**config.mk**
```make
export PLATFORM = ihp-sg13g2
export DESIGN_NAME = tdp_ram_param
export DESIGN_NICKNAME = d
export VERILOG_FILES = /design/src/rtl/tdp_ram_pkg.sv /design/src/rtl/tdp_ram_port_pipe.sv /design/src/rtl/tdp_ram_param.sv
export SDC_FILE = /design/constraint.sdc
export NUM_CORES = 1
export LEC_CHECK = 0
export BUFFER_PORTS_ARGS = -buffer_cell sg13g2_buf_2
export CORE_MARGIN = 20
export CORE_UTILIZATION = 50
export CTS_BUF_LIST = sg13g2_buf_16
export DETAILED_ROUTE_END_ITERATION = 10
export PLACE_DENSITY = 0.69
export SETUP_SLACK_MARGIN = 0.5
export SYNTH_ARGS = -nofsm -noshare
export SYNTH_HDL_FRONTEND = slang
export SYNTH_HIERARCHICAL = 1
export SYNTH_SLANG_ARGS = --single-unit
```
**constraint.sdc**
```tcl
create_clock -name clk_i -period 1.9 [get_ports clk_i]
set_input_delay 0.38 -clock clk_i [delete_from_list [all_inputs] [get_ports clk_i]]
set_output_delay 0.38 -clock clk_i [all_outputs]
set_load 0.005 [all_outputs]
```
**src/rtl/tdp_ram_pkg.sv**
```systemverilog
// Shared constants, FSM state type and byte-enable merge helper for the
// parametrised true dual-port RAM.
package tdp_ram_pkg;

  localparam int RDW_READ_FIRST  = 0;
  localparam int RDW_WRITE_FIRST = 1;

  // Widest word the merge helper handles; callers zero-extend into it.
  localparam int MAX_DATA_W = 256;
  localparam int MAX_BE_W   = MAX_DATA_W / 8;

  typedef enum logic [0:0] {
    S_CLEAR = 1'b0,
    S_READY = 1'b1
  } state_t;

  function automatic logic [MAX_DATA_W-1:0] be_merge(
    input logic [MAX_DATA_W-1:0] old_w,
    input logic [MAX_DATA_W-1:0] new_w,
    input logic [MAX_BE_W-1:0]   be
  );
    logic [MAX_DATA_W-1:0] res;
    res = old_w;
    for (int i = 0; i < MAX_BE_W; i++) begin
      if (be[i]) res[8*i +: 8] = new_w[8*i +: 8];
    end
    return res;
  endfunction

endpackage

```
**src/rtl/tdp_ram_port_pipe.sv**
```systemverilog
// Per-port read return path: optional output register stage for rvalid/data.
// Data only loads on a valid beat so dout holds between returns.
module tdp_ram_port_pipe #(
  parameter int DATA_W  = 8,
  parameter int OUT_REG = 0
) (
  input  logic              clk_i,
  input  logic              rst_n_i,
  input  logic              vld_i,
  input  logic [DATA_W-1:0] data_i,
  output logic              vld_o,
  output logic [DATA_W-1:0] data_o
);

  logic              vld_q;
  logic [DATA_W-1:0] data_q;

  always_ff @(posedge clk_i or negedge rst_n_i) begin
    if (!rst_n_i) begin
      vld_q  <= 1'b0;
      data_q <= '0;
    end else begin
      vld_q <= vld_i;
      if (vld_i) data_q <= data_i;
    end
  end

  assign vld_o  = (OUT_REG != 0) ? vld_q  : vld_i;
  assign data_o = (OUT_REG != 0) ? data_q : data_i;

endmodule

```
**src/rtl/tdp_ram_param.sv**
```systemverilog
// Single-clock true dual-port RAM with byte enables, A-priority collision
// resolution, selectable read-during-write and a post-reset clear sweep.
//
// state   | meaning
// S_CLEAR | sweeping zeros into every word; requests dropped, init_busy high
// S_READY | normal two-port operation until the next reset
module tdp_ram_param
  import tdp_ram_pkg::*;
#(
  parameter int DATA_W   = 8,
  parameter int ADDR_W   = 3,
  parameter int RDW_MODE = 0,
  parameter int OUT_REG  = 0,
  parameter int CLEAR_EN = 1
) (
  input  logic                clk_i,
  input  logic                rst_n_i,
  output logic                init_busy_o,
  input  logic                a_en_i,
  input  logic                a_we_i,
  input  logic [DATA_W/8-1:0] a_be_i,
  input  logic [ADDR_W-1:0]   a_addr_i,
  input  logic [DATA_W-1:0]   a_din_i,
  output logic [DATA_W-1:0]   a_dout_o,
  output logic                a_rvalid_o,
  input  logic                b_en_i,
  input  logic                b_we_i,
  input  logic [DATA_W/8-1:0] b_be_i,
  input  logic [ADDR_W-1:0]   b_addr_i,
  input  logic [DATA_W-1:0]   b_din_i,
  output logic [DATA_W-1:0]   b_dout_o,
  output logic                b_rvalid_o,
  output logic                collision_o
);

  localparam int BE_W  = DATA_W / 8;
  localparam int DEPTH = 1 << ADDR_W;
  localparam logic [ADDR_W-1:0] CLR_LAST  = ADDR_W'(DEPTH - 1);
  localparam state_t            RST_STATE = (CLEAR_EN != 0) ? S_CLEAR : S_READY;

  if ((DATA_W % 8) != 0 || DATA_W < 8 || DATA_W > MAX_DATA_W) begin : g_bad_data_w
    $error("tdp_ram_param: DATA_W must be a multiple of 8 between 8 and %0d", MAX_DATA_W);
  end

  function automatic logic [DATA_W-1:0] merge_w(
    input logic [DATA_W-1:0] old_w,
    input logic [DATA_W-1:0] new_w,
    input logic [BE_W-1:0]   be
  );
    return DATA_W'(be_merge(MAX_DATA_W'(old_w), MAX_DATA_W'(new_w), MAX_BE_W'(be)));
  endfunction

  logic [DATA_W-1:0] mem [DEPTH];

  state_t            state_q, state_d;
  logic [ADDR_W-1:0] clr_cnt_q, clr_cnt_d;
  logic              coll_q, coll_d;
  logic              a_vld_q, b_vld_q;
  logic [DATA_W-1:0] a_rdata_q, b_rdata_q;

  logic              ready, same_addr;
  logic              a_acc, b_acc, a_wr, b_wr;
  logic [DATA_W-1:0] a_new, b_new, a_rdata_d, b_rdata_d;

  always_comb begin
    state_d   = state_q;
    clr_cnt_d = clr_cnt_q;
    if (state_q == S_CLEAR) begin
      clr_cnt_d = clr_cnt_q + ADDR_W'(1);
      if (clr_cnt_q == CLR_LAST) state_d = S_READY;
    end
  end

  // Each port's "new" word applies B's bytes first, then A's, so A wins any
  // overlapping byte and both ports agree on the final word at a shared address.
  always_comb begin
    ready     = (state_q == S_READY);
    same_addr = (a_addr_i == b_addr_i);
    a_acc     = ready & a_en_i;
    b_acc     = ready & b_en_i;
    a_wr      = a_acc & a_we_i;
    b_wr      = b_acc & b_we_i;
    a_new = merge_w(merge_w(mem[a_addr_i], b_din_i, (b_wr && same_addr) ? b_be_i : '0),
                    a_din_i, a_wr ? a_be_i : '0);
    b_new = merge_w(merge_w(mem[b_addr_i], b_din_i, b_wr ? b_be_i : '0),
                    a_din_i, (a_wr && same_addr) ? a_be_i : '0);
    a_rdata_d = (RDW_MODE == RDW_WRITE_FIRST) ? a_new : mem[a_addr_i];
    b_rdata_d = (RDW_MODE == RDW_WRITE_FIRST) ? b_new : mem[b_addr_i];
    coll_d    = a_acc & b_acc & same_addr & (a_we_i | b_we_i);
  end

  always_ff @(posedge clk_i) begin
    if (state_q == S_CLEAR) begin
      mem[clr_cnt_q] <= '0;
    end else begin
      if (a_wr) mem[a_addr_i] <= a_new;
      if (b_wr) mem[b_addr_i] <= b_new;
    end
  end

  always_ff @(posedge clk_i or negedge rst_n_i) begin
    if (!rst_n_i) begin
      state_q   <= RST_STATE;
      clr_cnt_q <= '0;
      coll_q    <= 1'b0;
      a_vld_q   <= 1'b0;
      b_vld_q   <= 1'b0;
      a_rdata_q <= '0;
      b_rdata_q <= '0;
    end else begin
      state_q   <= state_d;
      clr_cnt_q <= clr_cnt_d;
      coll_q    <= coll_d;
      a_vld_q   <= a_acc;
      b_vld_q   <= b_acc;
      if (a_acc) a_rdata_q <= a_rdata_d;
      if (b_acc) b_rdata_q <= b_rdata_d;
    end
  end

  tdp_ram_port_pipe #(.DATA_W(DATA_W), .OUT_REG(OUT_REG)) u_pipe_a (
    .clk_i   (clk_i),
    .rst_n_i (rst_n_i),
    .vld_i   (a_vld_q),
    .data_i  (a_rdata_q),
    .vld_o   (a_rvalid_o),
    .data_o  (a_dout_o)
  );

  tdp_ram_port_pipe #(.DATA_W(DATA_W), .OUT_REG(OUT_REG)) u_pipe_b (
    .clk_i   (clk_i),
    .rst_n_i (rst_n_i),
    .vld_i   (b_vld_q),
    .data_i  (b_rdata_q),
    .vld_o   (b_rvalid_o),
    .data_o  (b_dout_o)
  );

  assign init_busy_o = (state_q == S_CLEAR);
  assign collision_o = coll_q;

endmodule

```
==> results.txt <==
----------------------------------------------------
[Drt]
  Remaining number of nets flagged by the antenna check after routing ... 0
  Metal4 wire len ... 1349 um
  Total length of routed Metal3 wires ... 10480 um
  Number of optimization iterations in the first detailed-route pass ... 5
  Via count normalized by instance count ... 6.374
  Iteration-0 DRC count of the detailed router ... 418
  Routed length per instance ... 27.91 um
  Post-Route WL ... 23970 um
  Via total after detailed routing ... 5475
  Remaining routing DRC violations ... 0
  Wire length the detailed router placed on Metal2 ... 12100 um

[STA]
  PnR worst setup slack ... 0.4454 ns
  Max Fclk ... 687.5 MHz
  Final Max Tran Viols ... 0
  Hold WS ... 0.2803 ns
  Number of endpoints with negative hold slack in the final report ... 0
  Count of endpoints failing setup in the final report ... 0
  Final period util ... 76.56%
  Minimum clock period ... 1.455 ns
  Pins over their fanout limit ... 1
  Final total negative setup slack ... 0 ns
  Setup repair after global routing missed its margin ... yes
  Slew headroom ... 86.77%
  Worst-case clock skew ... 0.006944 ns
  Slew at the pin closest to its max-slew limit ... 0.3317 ns

[Floorplan]
  Initial standard-cell utilization of the core ... 52.21%
  Die Y ... 185.5 um
  Total I/O pin count ... 50
  Die ar. ... 34410 sq um
  Width of the die ... 185.5 um
  N_taps ... 0
  Number of placement rows ... 37
  Placeable core area ... 20270 sq um

[Finish]
  Final-stage net count ... 882
  Area of all sequential standard cells ... 4264 sq um
  Cell area after layout ... 13030 sq um
  Non-filler instance count after layout ... 859
  Core occupancy in the finished layout ... 64.28%
  Area overhead of the layout relative to synthesis ... 23.12%
  Proportion of layout cells with a drive suffix above 1 ... 17.93%
  Fillcell total ... 1006
  Area taken by multi-input logic gates ... 5236 sq um
  Diode count ... 0

[Placed design]
  Placed cell area ... 11300 sq um
  Number of placed instances, taps included ... 787
  Setup WS pre-CTS ... 0.08603 ns
  I/O Buffers ... 49
  Post-detail-place hpwl ... 18400 um
  Final estimated routing congestion in global placement ... 0.4567

[Synthesis]
  Cell variety after synth ... 34
  Number of warnings issued by yosys ... 5
  Simple logic cell fraction of the synthesized area ... 11.74%
  Average footprint of a synthesized cell ... 15.78 sq um
  Primary flip-flop cell chosen by synthesis mapping ... dfrbpq_1
  Seq cells post-synth ... 87
  Fraction of the yosys area taken by sequential cells ... 40.27%
  Share of the synthesized area in compound gates (AO/OA/AOI/OAI) ... 19.55%
  Post-Synthesis Cells ... 671
  Proportion of synthesized area in mux cells ... 16.49%
  XOR/XNOR Fraction of Synth Area ... 0.8228%
  Synth Cell Area ... 10590 sq um
  Dominant combinational cell family by area after synthesis ... compound AO/OA/AOI/OAI gates

[Global route]
  Global-route usage over all layers ... 9.356%
  Initial antenna violation count ... 0
  Grt total ovfl ... 0
  Via count of the first global-routing pass ... 5290
  Pin count of the biggest net entering global routing ... 17
  First-pass GRT wire length ... 36590 um

[Power]
  PD cells ... 504.3 nW/um^2
  Total power of the final layout ... 6.572 mW
  Static leakage ... 548.8 nW
  Worst VDD drop ... 0.01127 V

[Worst setup path]
  Required time of the worst setup path ... 1.99 ns
  Register-to-register setup slack ... 0.52 ns
  Launching element type of the critical path ... input pin
  Category of the worst setup path capture point ... flop
  Setup crit start ... b_addr_i[2]
  Critical path arrival ... 1.55 ns
  Worst-path maximum fanout ... 7
  Endpoint of the most critical register-to-register path ... mem[3][0]
  Number of cells on the worst reg-to-reg path ... 9
  Endpoint of the most critical setup path ... mem[1][0]
  Worst r2r src ... ready
  Type of the setup path with the least slack ... in2reg

[Clock network]
  TritonCTS clock tree ... done
  Cell chosen for the clock root ... buf_16
  Source-to-sink clock delay at the later pin of the worst-skew pair ... 0.21 ns
  Number of clock sinks ... 87
  Maximum level of the CTS H-tree ... 4
  Clock slew at reported path FFs ... 0.02 ns
  Hold-fix buffer count after cts ... 0
  TritonCTS Buffers ... 17
  Number of buffers on the longest clock path ... 2

[Run status]
  Violated checks ... max-fanout violations
  Result of the run ... finished with violations

[Flow run]
  Number of max-cap violations ... 0

[Worst hold path]
  Class of the worst hold path ... reg2reg

----------------------------------------------------
==> metal layers <==
metal	share of wire, %	global-route usage, %	vias up
Metal1	-	-	2708
Metal2	50	23.53	2544
Metal3	44	14.76	221
Metal4	5.6	0.1317	2
Metal5	0.18	0	-
==> registers in the layout, summed over array words and instances, names as in the netlist <==
signal,cells
clr_cnt_q,3
b_vld_q,1
a_vld_q,1
collision_o,1
a_rdata_q,8
mem,64
ready,1
b_rdata_q,8
==> cells in the final DEF (no fill, tap or decap), drive strengths merged <==
cell type,n
buf,186
o21ai,124
dfrbpq,87
inv,82
a21oi,77
tiehi,64
mux2,50
nand2,45
nand3,26
and2,23
mux4,22
nor2,17
a22oi,12
nor2b,11
nand2b,5
xor2,4
a221oi,4
nor4,4
or2,3
nand4,3
or4,3
a21o,2
nor3,2
xnor2,2
and3,1
==> cell usage after synthesis (all sizes together) (3+ instances only) <==
master / n / area, sq um
nor2b: 11 / 99.79
and2: 23 / 208.7
buf: 70 / 771.1
a22oi: 12 / 130.2
mux2: 50 / 907.2
nor4: 4 / 54.43
nand2: 45 / 326.6
or4: 3 / 43.55
nor2: 17 / 130.6
a221oi: 4 / 58.06
a21oi: 77 / 731.2
or2: 3 / 27.22
dfrbpq: 87 / 4262
nand3: 26 / 235.9
nand2b: 5 / 45.36
xor2: 4 / 58.06
nand4: 3 / 32.66
inv: 73 / 399.2
o21ai: 124 / 1125
mux4: 22 / 838.3
==> where the power goes <==
| part | switching [mW] | total [mW] | internal [mW] |
|---|---|---|---|
| clock | 0.604 | 1.91 | 1.30 |
| sequential | 0.249 | 3.35 | 3.10 |
| combinational | 0.623 | 1.31 | 0.692 |
| total | 1.48 | 6.57 | 5.10 |
==> logic make-up after synthesis <==
logic type / after synthesis
AOI/OAI and AO/OA: 219
and+or+nand+nor: 143
buffers and inverters: 143
DFF: 87
muxes: 72
xor gates and xnor gates: 6
other: 1
==> worst max-delay path, cell delays in order <==
cell and delay, ns:
buf_8 0.07, xor2_1 0.14, buf_1 0.11, nor4_2 0.16, buf_4 0.16, buf_2 0.09, buf_1 0.08, a21oi_2 0.07
and2_2 0.15, mux2_1 0.13
==> layout make-up <==
type                            count  area share [%]
Timing Repair Buffer              169           14.19
Sequential cell                    87           32.72
Tie cell                           64           3.564
Clock buffer                       17           5.917
Multi-Input combinational cell    440           40.18
Inverter                           73           3.063
Clock inverter                      9          0.3759
==> how the worst min path moves through the flow <==
| stage | slack (ns) | endpoint | startpoint | cells past startpoint |
|---|---|---|---|---|
| floorplan | 0.26 | b_rdata_q[0] | b_rdata_q[0] | 2 |
| global placement | 0.27 | b_rdata_q[2] | b_rdata_q[2] | 2 |
| detailed placement | 0.28 | b_rdata_q[0] | b_rdata_q[0] | 2 |
| CTS | 0.28 | b_rdata_q[0] | b_rdata_q[0] | 2 |
| global route | 0.30 | b_rdata_q[0] | b_rdata_q[0] | 2 |
| finish | 0.28 | b_rdata_q[0] | b_rdata_q[0] | 2 |
==> what timing repair did <==
action	in CTS	in global routing
gates resized for setup	45	48
setup buffers	14	32
endpoints found under the setup margin	64	64
pin swaps	13	20
Note: power is estimated with default switching activity, not from simulation.
